`src/rtl/ekf_pkg.sv`:
```
// Shared EKF command-path definitions: stage codes, fixed-point format and sequencer states.
package ekf_pkg;
    localparam int DATA_INT_BIT = 12;
    localparam int DATA_DEC_BIT = 19;

    localparam logic [2:0] STAGE_IDLE  = 3'b000;
    localparam logic [2:0] STAGE_PRD   = 3'b001;
    localparam logic [2:0] STAGE_NEW   = 3'b010;
    localparam logic [2:0] STAGE_UPD   = 3'b011;
    localparam logic [2:0] STAGE_ASSOC = 3'b100;

    typedef enum logic [2:0] {
        STG_IDLE  = 3'b000,
        STG_PRD   = 3'b001,
        STG_NEW   = 3'b010,
        STG_UPD   = 3'b011,
        STG_ASSOC = 3'b100
    } stage_e;

    typedef enum logic [2:0] {
        SEQ_IDLE,
        SEQ_PRD_ISSUE,
        SEQ_PRD_WAIT,
        SEQ_CHECK,
        SEQ_FEAT_ISSUE,
        SEQ_FEAT_WAIT
    } seq_state_e;
endpackage

```
`src/rtl/ekf_feat_buf.sv`:
```
// Single-frame observation buffer: MAX_FEAT (rk, phi) pairs, frame time, completion flag
// and sticky overflow. A release empties the frame and takes priority over a same-cycle write.
module ekf_feat_buf
    import ekf_pkg::*;
#(
    parameter int DW       = 32,
    parameter int TW       = 32,
    parameter int MAX_FEAT = 20,
    localparam int CW      = $clog2(MAX_FEAT + 1),
    localparam int IW      = (MAX_FEAT > 1) ? $clog2(MAX_FEAT) : 1
) (
    input  logic          clk,
    input  logic          rst_n,
    input  logic          wr_val,
    input  logic [DW-1:0] wr_rk,
    input  logic [DW-1:0] wr_phi,
    input  logic          wr_last,
    input  logic [TW-1:0] wr_time,
    output logic          wr_rdy,
    input  logic          rel,
    input  logic [CW-1:0] rd_idx,
    output logic [DW-1:0] rd_rk,
    output logic [DW-1:0] rd_phi,
    output logic          frame_done,
    output logic [CW-1:0] feat_cnt,
    output logic [TW-1:0] frame_time,
    output logic          ovf
);
    logic [DW-1:0] rk_mem  [MAX_FEAT];
    logic [DW-1:0] phi_mem [MAX_FEAT];

    logic [CW-1:0] wr_cnt_q, wr_cnt_d;
    logic [CW-1:0] feat_cnt_q, feat_cnt_d;
    logic          frame_done_q, frame_done_d;
    logic          ovf_q, ovf_d;
    logic [TW-1:0] frame_time_q, frame_time_d;
    logic          wr_fire;
    logic          room;

    assign wr_rdy  = !frame_done_q && !rel;
    assign wr_fire = wr_val && wr_rdy;
    assign room    = (wr_cnt_q < CW'(MAX_FEAT));

    always_comb begin
        wr_cnt_d     = wr_cnt_q;
        feat_cnt_d   = feat_cnt_q;
        frame_done_d = frame_done_q;
        ovf_d        = ovf_q;
        frame_time_d = frame_time_q;
        if (rel) begin
            frame_done_d = 1'b0;
            wr_cnt_d     = '0;
        end else if (wr_fire) begin
            if (wr_cnt_q == '0) begin
                frame_time_d = wr_time;
            end
            if (room) begin
                wr_cnt_d = wr_cnt_q + 1'b1;
            end else begin
                ovf_d = 1'b1;
            end
            if (wr_last) begin
                frame_done_d = 1'b1;
                feat_cnt_d   = room ? (wr_cnt_q + 1'b1) : CW'(MAX_FEAT);
            end
        end
    end

    always_ff @(posedge clk or negedge rst_n) begin
        if (!rst_n) begin
            wr_cnt_q     <= '0;
            feat_cnt_q   <= '0;
            frame_done_q <= 1'b0;
            ovf_q        <= 1'b0;
        end else begin
            wr_cnt_q     <= wr_cnt_d;
            feat_cnt_q   <= feat_cnt_d;
            frame_done_q <= frame_done_d;
            ovf_q        <= ovf_d;
        end
    end

    // Payload storage carries no reset; it is only read once frame_done qualifies it.
    always_ff @(posedge clk) begin
        frame_time_q <= frame_time_d;
        if (wr_fire && room) begin
            rk_mem[wr_cnt_q[IW-1:0]]  <= wr_rk;
            phi_mem[wr_cnt_q[IW-1:0]] <= wr_phi;
        end
    end

    assign rd_rk      = rk_mem[rd_idx[IW-1:0]];
    assign rd_phi     = phi_mem[rd_idx[IW-1:0]];
    assign frame_done = frame_done_q;
    assign feat_cnt   = feat_cnt_q;
    assign frame_time = frame_time_q;
    assign ovf        = ovf_q;
endmodule

```
`src/rtl/ekf_stage_sequencer.sv`:
```
// Command sequencer feeding the EKF Top core: one PRD per odometry sample, then NEW/ASSOC per
// buffered feature when the frame is time-aligned. Optional wait-state watchdog: EKF_SEQ_WDT_EN.
module ekf_stage_sequencer
    import ekf_pkg::*;
#(
    parameter int DW        = 32,
    parameter int TW        = 32,
    parameter int MAX_FEAT  = 20,
    parameter int ASSOC_WIN = 20,
    parameter int PULSE_LEN = 2
`ifdef EKF_SEQ_WDT_EN
    , parameter int WDT_CYCLES = 65535
`endif
) (
    input  logic          clk,
    input  logic          sys_rst_n,
    input  logic          odo_val,
    output logic          odo_rdy,
    input  logic [DW-1:0] odo_vlr,
    input  logic [DW-1:0] odo_alpha,
    input  logic [TW-1:0] odo_time,
    input  logic          obs_val,
    output logic          obs_rdy,
    input  logic [DW-1:0] obs_rk,
    input  logic [DW-1:0] obs_phi,
    input  logic          obs_last,
    input  logic [TW-1:0] obs_time,
    output logic [2:0]    stage_val,
    output logic [DW-1:0] vlr,
    output logic [DW-1:0] alpha,
    output logic [DW-1:0] rk,
    output logic [DW-1:0] phi,
    input  logic          stage_rdy,
    output logic          busy,
    output logic          feat_ovf,
    output logic          wdt_err
);
    localparam int CW = $clog2(MAX_FEAT + 1);
    localparam int PW = (PULSE_LEN > 1) ? $clog2(PULSE_LEN) : 1;
    localparam logic signed [TW:0] WIN = (TW+1)'(ASSOC_WIN);

    seq_state_e    state_q, state_d;
    logic          odo_full_q, odo_full_d;
    logic [DW-1:0] odo_vlr_q, odo_vlr_d, odo_alpha_q, odo_alpha_d;
    logic [TW-1:0] odo_time_q, odo_time_d, cur_time_q, cur_time_d;
    logic          init_q, init_d;
    logic [CW-1:0] idx_q, idx_d, idx_next;
    logic [PW-1:0] pulse_q, pulse_d;
    logic [2:0]    stage_q, stage_d;
    logic [DW-1:0] vlr_q, vlr_d, alpha_q, alpha_d, rk_q, rk_d, phi_q, phi_d;
    logic          busy_q, busy_d;
    logic          odo_fire, rel;
    logic [CW-1:0] rd_idx, feat_cnt;
    logic [DW-1:0] rd_rk, rd_phi;
    logic          frame_done;
    logic [TW-1:0] frame_time;
    logic signed [TW:0] diff;

`ifdef EKF_SEQ_WDT_EN
    localparam int WDW = $clog2(WDT_CYCLES + 1);
    logic [WDW-1:0] wdt_cnt_q, wdt_cnt_d;
    logic           wdt_err_q, wdt_err_d;
`endif

    ekf_feat_buf #(.DW(DW), .TW(TW), .MAX_FEAT(MAX_FEAT)) u_feat_buf (
        .clk(clk), .rst_n(sys_rst_n),
        .wr_val(obs_val), .wr_rk(obs_rk), .wr_phi(obs_phi), .wr_last(obs_last),
        .wr_time(obs_time), .wr_rdy(obs_rdy), .rel(rel), .rd_idx(rd_idx),
        .rd_rk(rd_rk), .rd_phi(rd_phi), .frame_done(frame_done), .feat_cnt(feat_cnt),
        .frame_time(frame_time), .ovf(feat_ovf)
    );

    assign odo_fire = odo_val && !odo_full_q;
    assign idx_next = idx_q + 1'b1;
    // Read address is the feature about to be issued, so operands can be registered on entry.
    assign rd_idx   = (state_q == SEQ_FEAT_WAIT) ? idx_next : '0;
    assign diff     = $signed({frame_time[TW-1], frame_time}) - $signed({cur_time_q[TW-1], cur_time_q});

    always_comb begin
        state_d     = state_q;
        odo_full_d  = odo_full_q;
        odo_vlr_d   = odo_vlr_q;
        odo_alpha_d = odo_alpha_q;
        odo_time_d  = odo_time_q;
        cur_time_d  = cur_time_q;
        init_d      = init_q;
        idx_d       = idx_q;
        pulse_d     = pulse_q;
        stage_d     = stage_q;
        vlr_d       = vlr_q;
        alpha_d     = alpha_q;
        rk_d        = rk_q;
        phi_d       = phi_q;
        rel         = 1'b0;
        if (odo_fire) begin
            odo_full_d  = 1'b1;
            odo_vlr_d   = odo_vlr;
            odo_alpha_d = odo_alpha;
            odo_time_d  = odo_time;
        end
        case (state_q)
            SEQ_IDLE: begin
                if (odo_full_q) begin
                    state_d    = SEQ_PRD_ISSUE;
                    odo_full_d = 1'b0;
                    vlr_d      = odo_vlr_q;
                    alpha_d    = odo_alpha_q;
                    cur_time_d = odo_time_q;
                    stage_d    = STAGE_PRD;
                    pulse_d    = '0;
                end
            end
            SEQ_PRD_ISSUE, SEQ_FEAT_ISSUE: begin
                if (pulse_q == PW'(PULSE_LEN - 1)) begin
                    state_d = (state_q == SEQ_PRD_ISSUE) ? SEQ_PRD_WAIT : SEQ_FEAT_WAIT;
                    stage_d = STAGE_IDLE;
                end else begin
                    pulse_d = pulse_q + 1'b1;
                end
            end
            SEQ_PRD_WAIT: begin
                if (stage_rdy) state_d = SEQ_CHECK;
            end
            SEQ_CHECK: begin
                if (frame_done) begin
                    if (diff <= WIN) begin
                        state_d = SEQ_FEAT_ISSUE;
                        idx_d   = '0;
                        rk_d    = rd_rk;
                        phi_d   = rd_phi;
                        stage_d = init_q ? STAGE_NEW : STAGE_ASSOC;
                        pulse_d = '0;
                    end else begin
                        state_d = SEQ_IDLE;
                    end
                end
            end
            SEQ_FEAT_WAIT: begin
                if (stage_rdy) begin
                    idx_d = idx_next;
                    if (idx_next == feat_cnt) begin
                        rel     = 1'b1;
                        init_d  = 1'b0;
                        state_d = SEQ_IDLE;
                    end else begin
                        state_d = SEQ_FEAT_ISSUE;
                        rk_d    = rd_rk;
                        phi_d   = rd_phi;
                        stage_d = init_q ? STAGE_NEW : STAGE_ASSOC;
                        pulse_d = '0;
                    end
                end
            end
            default: state_d = SEQ_IDLE;
        endcase
`ifdef EKF_SEQ_WDT_EN
        wdt_err_d = wdt_err_q;
        wdt_cnt_d = '0;
        if ((state_q == SEQ_PRD_WAIT || state_q == SEQ_FEAT_WAIT) && state_d == state_q) begin
            if (wdt_cnt_q == WDW'(WDT_CYCLES - 1)) begin
                wdt_err_d = 1'b1;
                state_d   = SEQ_IDLE;
                rel       = 1'b1;
            end else begin
                wdt_cnt_d = wdt_cnt_q + 1'b1;
            end
        end
`endif
        busy_d = (state_d != SEQ_IDLE);
    end

    always_ff @(posedge clk or negedge sys_rst_n) begin
        if (!sys_rst_n) begin
            state_q    <= SEQ_IDLE;
            odo_full_q <= 1'b0;
            init_q     <= 1'b1;
            idx_q      <= '0;
            pulse_q    <= '0;
            stage_q    <= STAGE_IDLE;
            vlr_q      <= '0;
            alpha_q    <= '0;
            rk_q       <= '0;
            phi_q      <= '0;
            busy_q     <= 1'b0;
        end else begin
            state_q    <= state_d;
            odo_full_q <= odo_full_d;
            init_q     <= init_d;
            idx_q      <= idx_d;
            pulse_q    <= pulse_d;
            stage_q    <= stage_d;
            vlr_q      <= vlr_d;
            alpha_q    <= alpha_d;
            rk_q       <= rk_d;
            phi_q      <= phi_d;
            busy_q     <= busy_d;
        end
    end

    always_ff @(posedge clk) begin
        odo_vlr_q   <= odo_vlr_d;
        odo_alpha_q <= odo_alpha_d;
        odo_time_q  <= odo_time_d;
        cur_time_q  <= cur_time_d;
    end

`ifdef EKF_SEQ_WDT_EN
    always_ff @(posedge clk or negedge sys_rst_n) begin
        if (!sys_rst_n) begin
            wdt_cnt_q <= '0;
            wdt_err_q <= 1'b0;
        end else begin
            wdt_cnt_q <= wdt_cnt_d;
            wdt_err_q <= wdt_err_d;
        end
    end
    assign wdt_err = wdt_err_q;
`else
    assign wdt_err = 1'b0;
`endif

    assign odo_rdy   = !odo_full_q;
    assign stage_val = stage_q;
    assign vlr       = vlr_q;
    assign alpha     = alpha_q;
    assign rk        = rk_q;
    assign phi       = phi_q;
    assign busy      = busy_q;
endmodule

```
`config.mk`:
```
export PLATFORM = asap7
export DESIGN_NAME = ekf_stage_sequencer
export DESIGN_NICKNAME = d
export VERILOG_FILES = /design/src/rtl/ekf_pkg.sv /design/src/rtl/ekf_feat_buf.sv /design/src/rtl/ekf_stage_sequencer.sv
export SDC_FILE = /design/constraint.sdc
export NUM_CORES = 2
export LEC_CHECK = 0
export BUFFER_PORTS_ARGS = -buffer_cell BUFx2_ASAP7_75t_R
export CORE_MARGIN = 2
export CORE_UTILIZATION = 59
export CORNER = TC
export DETAILED_ROUTE_END_ITERATION = 16
export PLACE_DENSITY = 0.89
export SLEW_MARGIN = 25
export SYNTH_ARGS = -nofsm -noshare
export SYNTH_HDL_FRONTEND = slang
export SYNTH_HIERARCHICAL = 1
export SYNTH_MINIMUM_KEEP_SIZE = 0
export SYNTH_SLANG_ARGS = --single-unit
```
`constraint.sdc`:
```
# times in ps, capacitances in fF
create_clock -name clk -period 854 [get_ports clk]
set_clock_uncertainty 15 [all_clocks]
set_input_delay 170.8 -clock clk [delete_from_list [all_inputs] [get_ports clk]]
set_output_delay 170.8 -clock clk [all_outputs]
set_load 2 [all_outputs]
```
-- Word level (Yosys, flattened, before mapping)
Memories as Yosys holds them, arrays and structs flattened.
Cells that the tools add are included.
- eq/ne operators: 12
- reduce and logical (&&, ||, !) cells: 27
- $add $sub $neg: 4
- bitwise gates (word level): 2
- muxes and demuxes: 54
- $lt $le $gt $ge: 2
- operators with widths (cell ; number):
    $mux W32 ; 8
    $pmux W32 S2 ; 2
    $mux W3 ; 15
    $mux W5 ; 8
    $le A33 B6 Y1 const B ; 1
    $sub A32 B32 Y33 ; 1
    $mux W1 ; 17
    $pmux W3 S5 ; 1
    $pmux W3 S4 ; 1
    $reduce_and A3 Y1 ; 4
    $add A5 B1 Y5 const B ; 2
    $ne A2 B2 Y1 const B ; 5
    $pmux W5 S2 ; 1
    $reduce_bool A2 Y1 ; 4
    $reduce_and A7 Y1 ; 1
    $eq A3 B2 Y1 const B ; 2
    $eq A3 B3 Y1 const B ; 2
    $reduce_and A2 Y1 ; 3
    $reduce_and A6 Y1 ; 1
    $eq A5 B5 Y1 ; 1
    $logic_not A5 Y1 ; 1
    $lt A5 B5 Y1 const B ; 1
    $reduce_and A5 Y1 ; 1
    $logic_and A1 B1 Y1 ; 4
    11 further kinds ; 14
- memories kept: 2
- output and inout port bits: 136
- register bits after elaboration: 315
- word-level logic and storage cells: 123
- RAM bits: 1280
- memory list (name ; words ; bits a word ; read ports ; clocked after Yosys merged registers in ; wr ports ; line ; source):
    u_feat_buf.phi_mem ; 20 ; 32 ; 1 ; 0 ; 1 ; ekf_feat_buf.sv:30 ; logic [DW-1:0] phi_mem [MAX_FEAT];
    u_feat_buf.rk_mem ; 20 ; 32 ; 1 ; 0 ; 1 ; ekf_feat_buf.sv:29 ; logic [DW-1:0] rk_mem [MAX_FEAT];

-- Depth between registers and ports, before layout
- depth in word-level cells: 11
- depth in mapped cells: 22
- gate-level depth less buffers: 21

-- Hierarchy
The synthesis kept the hierarchy.
- by module, submodules not included (module ; cells an instance ; times used ; area each (sq um) ; seq. area each (sq um)):
    ekf_feat_buf ; 6855 ; 1 ; 874.100 ; 387.128
    ekf_stage_sequencer ; 1407 ; 1 ; 200.373 ; 91.533

-- Least setup slack after synthesis
Ideal clock, no wire load.
- path kind: flip-flop to flip-flop
- start point: register u_feat_buf.frame_time_q[6] (netlist: u_feat_buf/frame_time[6])
- end point: register phi_q[11] (netlist: phi[11])
- stages on the path, launching flop included: 23
- setup slack: 101.3 ps
- buffers on the path: 1
- arrival: 717.1 ps
- setup time: 20.5 ps
- clock period less this slack: 752.7 ps
- cells stage by stage: DFFHQNx1 > INVx1 > XOR2x2 > AND4x1 > AOI211x1 > OA211x2 > OA21x2 > OAI21x1 > AOI211x1 > INVx1 > MAJx2 > MAJx2 > INVx1 > FAx1 > AO21x1 > OR4x1 > OR5x1 > OR4x1 > OR5x1 > OA31x2 > NOR2x2 > BUFx6f > AO221x2
- longest elaborated chain between the ends: 4
- ends and longest elaborated chain (item ; line ; source):
    from (decl) ; ekf_feat_buf.sv:36 ; logic [TW-1:0] frame_time_q, frame_time_d;
    from (signal assigned) ; ekf_feat_buf.sv:85 ; frame_time_q <= frame_time_d;
    $sub A32 B32 Y33 ; ekf_stage_sequencer.sv:77 ; assign diff = $signed({frame_time[TW-1], frame_time}) - $signed({cur_time_q[TW-1], cur_time_q});
    $le A33 B6 Y1 ; ekf_stage_sequencer.sv:126 ; if (diff <= WIN) begin
    $ne A2 B2 Y1 (no line) ; - ;
    $reduce_and A5 Y1 (no line) ; - ;
    to (signal assigned) ; ekf_stage_sequencer.sv:195 ; phi_q <= phi_d;
    to (decl) ; ekf_stage_sequencer.sv:50 ; logic [DW-1:0] vlr_q, vlr_d, alpha_q, alpha_d, rk_q, rk_d, phi_q, phi_d;
Every way passes these cells.
A chain may end at the register's enable or synchronous reset.

-- Final worst setup path
- start point: register u_feat_buf.frame_time_q[4] (netlist: u_feat_buf/frame_time[4])
- end point: register phi_q[10] (netlist: phi[10])
The elaborated chain is that of the path after synthesis.

==> impl_metrics.py <==
metrics = {
    "final_layout": {
        "layout.nets": 8437,
        "n_antenna_cell": 0,
        "final_cells": 8700,
        "fillers": 7828,
        "syn_to_final_growth_pct": 5.187,
        "final_layout_size_suffix_gt1_share_pct": 21.38,
    },
    "critical_path": {
        "crit_path_start_kind": "register",
        "critPathTopFamily": "compound AO/OA/AOI/OAI gates",
        "worst_setup_path_end_kind": "register",
        "cp_cell_sequence": "INVx1 -> XOR2x2 -> AND4x1 -> AOI211x1 -> OA211x2 -> OA21x2 -> OAI21x1 -> AOI211x1 -> INVx1 -> MAJx2 -> MAJx2 -> INVx1 -> FAx1 -> AO21x1 -> OR4x1 -> OR5x1 -> OR4x1 -> OR5x1 -> OA31x2 -> NOR2x2 -> BUFx6f -> AO221x2",
        "worst-path-max-fanout": 18,
        "required_ps": 916,
        "cp_common_cell": "INVx1",
        "crit_path_top_delay_cell": "DFFHQNx1",
        "path_class": "register to register",
        "cp.buffers_inverters": 4,
        "cpPeakStageDelay_ps": 58,
        "cp.arrival_ps": 898,
    },
    "logic_synthesis": {
        "yosysTopAreaCell": "DFFHQNx1",
        "avgSynthCellArea_um2": 0.1300,
        "ys_warn_count": 33,
        "synth_area_leaders": "DFFHQNx1, NAND2x1, AO21x1",
        "synth_cells": 8262,
        "synth_commonest_cells": "DFFHQNx1, NAND2x1, AO21x1, NOR2x1, BUFx2",
        "ys_seq_elements": 1595,
        "ys_seq_area_share_pct": 44.55,
        "synth.top_cell.area_share_pct": 39.08,
        "synth_ff_type": "DFFHQNx1",
        "yosysUniqueCellTypes": 48,
        "synthArstFlopShare_pct": 9.718,
        "yosysMostFrequentCell": "DFFHQNx1",
        "syn_area_um2": 1074,
    },
    "sta": {
        "relSlewSlack_pct": 4.350,
        "fin_crit_ps": 835.9,
        "drv_slew": 0,
        "max_clock_freq_mhz": 1196,
        "tightest_slew_ps": 306.1,
        "layout_setup_ws_ps": 18.13,
        "finalHoldViolCount": 0,
        "post-route-period-util_pct": 97.88,
        "setup_viol": 0,
        "rsz0062_at_grt": "yes",
        "setup_tns_ps": 0,
    },
    "drt": {
        "drt_iter0_markers": 2459,
        "drt-wirelength-per-cell_um": 2.882,
        "vias_per_cell": 8.556,
        "postRouteAntennaNets": 0,
        "finalWirelength_um": 25070,
        "drc_errors": 0,
        "drt_pass1_iterations": 5,
        "vias": 74437,
    },
    "power_and_ir_drop": {
        "power_per_cell_area_nw_per_um2": 7007,
        "p_leak_nw": 1066,
        "ir_drop_mv": 4.785,
    },
    "floorplan": {
        "ios": 334,
        "core_um2": 1806,
        "start_util_pct": 59.49,
        "die_area_um2": 2178,
        "floorplan.rows": 157,
        "die_h_um": 46.67,
        "chipWidth_um": 46.67,
    },
    "global_routing": {
        "gr-usage-all-layers_pct": 13.16,
        "grt_pass1_vias": 65764,
        "grt-ovfl-total": 0,
        "grt_max_degree": 143,
        "grt_pass1_wl_um": 36950,
    },
    "place": {
        "port_buffers": 332,
        "dp_slack_ps": 21.23,
        "hpwl_um": 14610,
        "dp_cells": 8522,
        "gp_congestion": 0.5895,
    },
    "clock_network": {
        "cts_htree_levels": 3,
        "hold_buffers": 0,
        "clock_latency_ps": 106,
        "root_buffer": "BUFx16f",
        "clkSinkCount": 1595,
        "clk_pin_slew_ps": 17,
        "numCtsBuffers": 82,
        "ctsLongestPathBuffers": 3,
        "cts_tree": "built",
    },
    "run_status": {
        "status": "completed",
    },
    "run": {
        "cap_violations": 0,
    },
    "min_path": {
        "hold_class": "register to register",
    },
}
worst paths after layout:
path,start,endpoint,slack (ps),depth (start not counted)
worst max-delay path,u_feat_buf/frame_time[4],phi[10],18,22
worst max register to register,u_feat_buf/frame_time[4],phi[10],18,22
min in group asynchronous,sys_rst_n,alpha[30],67,1
max in group asynchronous,sys_rst_n,rk[17],586,2
worst min register to register,odo_time_q[31],cur_time_q[31],33,1
worst min-delay path,odo_time_q[31],cur_time_q[31],33,1
cells by family (layout without fill, tap and decap cells):
group	after synthesis	in the layout	synth area share, %
fa+ha+maj	11	11	0.1411
compound gates	2501	2501	23.94
buf+inv	1340	1232	7.901
flops	1595	1595	44.55
xor+xnor	60	60	0.8956
simple gates	2752	2752	22.56
other cells	3	156	0.01221
per-stage QoR:
stage	hold slack (ps)	utilization [%]	power [mW]	cell area, um^2
after detailed placement	38.93	59.52	5.946	1075
after global placement	38.58	59.45	5.896	1074
final	32.83	62.58	7.919	1130
after CTS	34.27	62.17	7.848	1123
after global routing	38.60	62.58	8.085	1130
after floorplan	37.21	-	5.544	1081
repair_timing:
| item | in CTS | in global routing |
|---|---|---|
| gates resized for setup | 0 | 3 |
| endpoints found under the setup margin | 0 | 52 |
| setup buffers | 0 | 4 |
metal layers:
| layer | vias up | wire [um] | GRT usage, % |
|---|---|---|---|
| M6 | 2 | 7 | 0.02522 |
| M1 | 27288 | - | - |
| M3 | 6658 | 11770 | 26.25 |
| M5 | 8 | 740 | 2.561 |
| M2 | 39942 | 8270 | 31.41 |
| M4 | 539 | 4276 | 4.065 |
| M7 | - | 3 | 0.01778 |
sequential cells by signal, indices dropped and copies added, names as in the netlist:
register	flops
phi	32
u_feat_buf/ovf	1
u_feat_buf/rk_mem	640
stage_val	3
idx_q	5
u_feat_buf/feat_cnt	5
odo_full_q	1
u_feat_buf/frame_done	1
rk	32
pulse_q	1
alpha	32
vlr	32
odo_time_q	32
odo_alpha_q	32
busy	1
u_feat_buf/phi_mem	640
cur_time_q	32
state_q	3
init_q	1
u_feat_buf/frame_time	32
u_feat_buf/wr_cnt_q	5
odo_vlr_q	32
power by group:
group          internal, mW  leakage (nW)  total (mW)  switching [mW]
registers              2.81           340        3.08           0.273
logic                  1.41           652        2.88            1.46
clock network          1.16          73.7        1.96           0.798
cells in the final DEF, fill, tap and decap left out, types with 7 or more instances in the layout:
| cell type | count |
|---|---|
| AO32x1 | 135 |
| AO221x1 | 74 |
| OR4x1 | 14 |
| AO22x1 | 9 |
| DFFHQNx1 | 1440 |
| XOR2x2 | 40 |
| BUFx4f | 7 |
| BUFx2 | 347 |
| OR2x2 | 17 |
| DFFASRHQNx1 | 155 |
| MAJx2 | 10 |
| AO33x2 | 65 |
| AOI21x1 | 41 |
| TIEHIx1 | 155 |
| OA21x2 | 542 |
| AND2x2 | 83 |
| BUFx16f | 13 |
| OAI21x1 | 77 |
| AND3x1 | 232 |
| AO21x1 | 1192 |
| INVx1 | 590 |
| AND4x1 | 24 |
| BUFx3 | 57 |
| OR3x1 | 84 |
| NOR2x1 | 1042 |
| OA211x2 | 285 |
| INVx3 | 8 |
| XNOR2x2 | 20 |
| AO221x2 | 58 |
| BUFx6f | 54 |
| BUFx24 | 89 |
| NAND2x1 | 1238 |
| AOI211x1 | 9 |
| BUFx10 | 37 |
cell type report:
class / instances / area, um^2 / area share, %
well taps: 393 / 11.46 / 1.014
repair buffers: 484 / 48.42 / 4.284
flip-flops and latches: 1595 / 478.7 / 42.35
inverters: 595 / 26.19 / 2.317
clock inverters: 20 / 3.878 / 0.3431
tie cells: 156 / 6.823 / 0.6037
multi-input cells: 5324 / 510.8 / 45.19
clock buffers: 133 / 44.00 / 3.893
(Power assumes the default switching activity.)
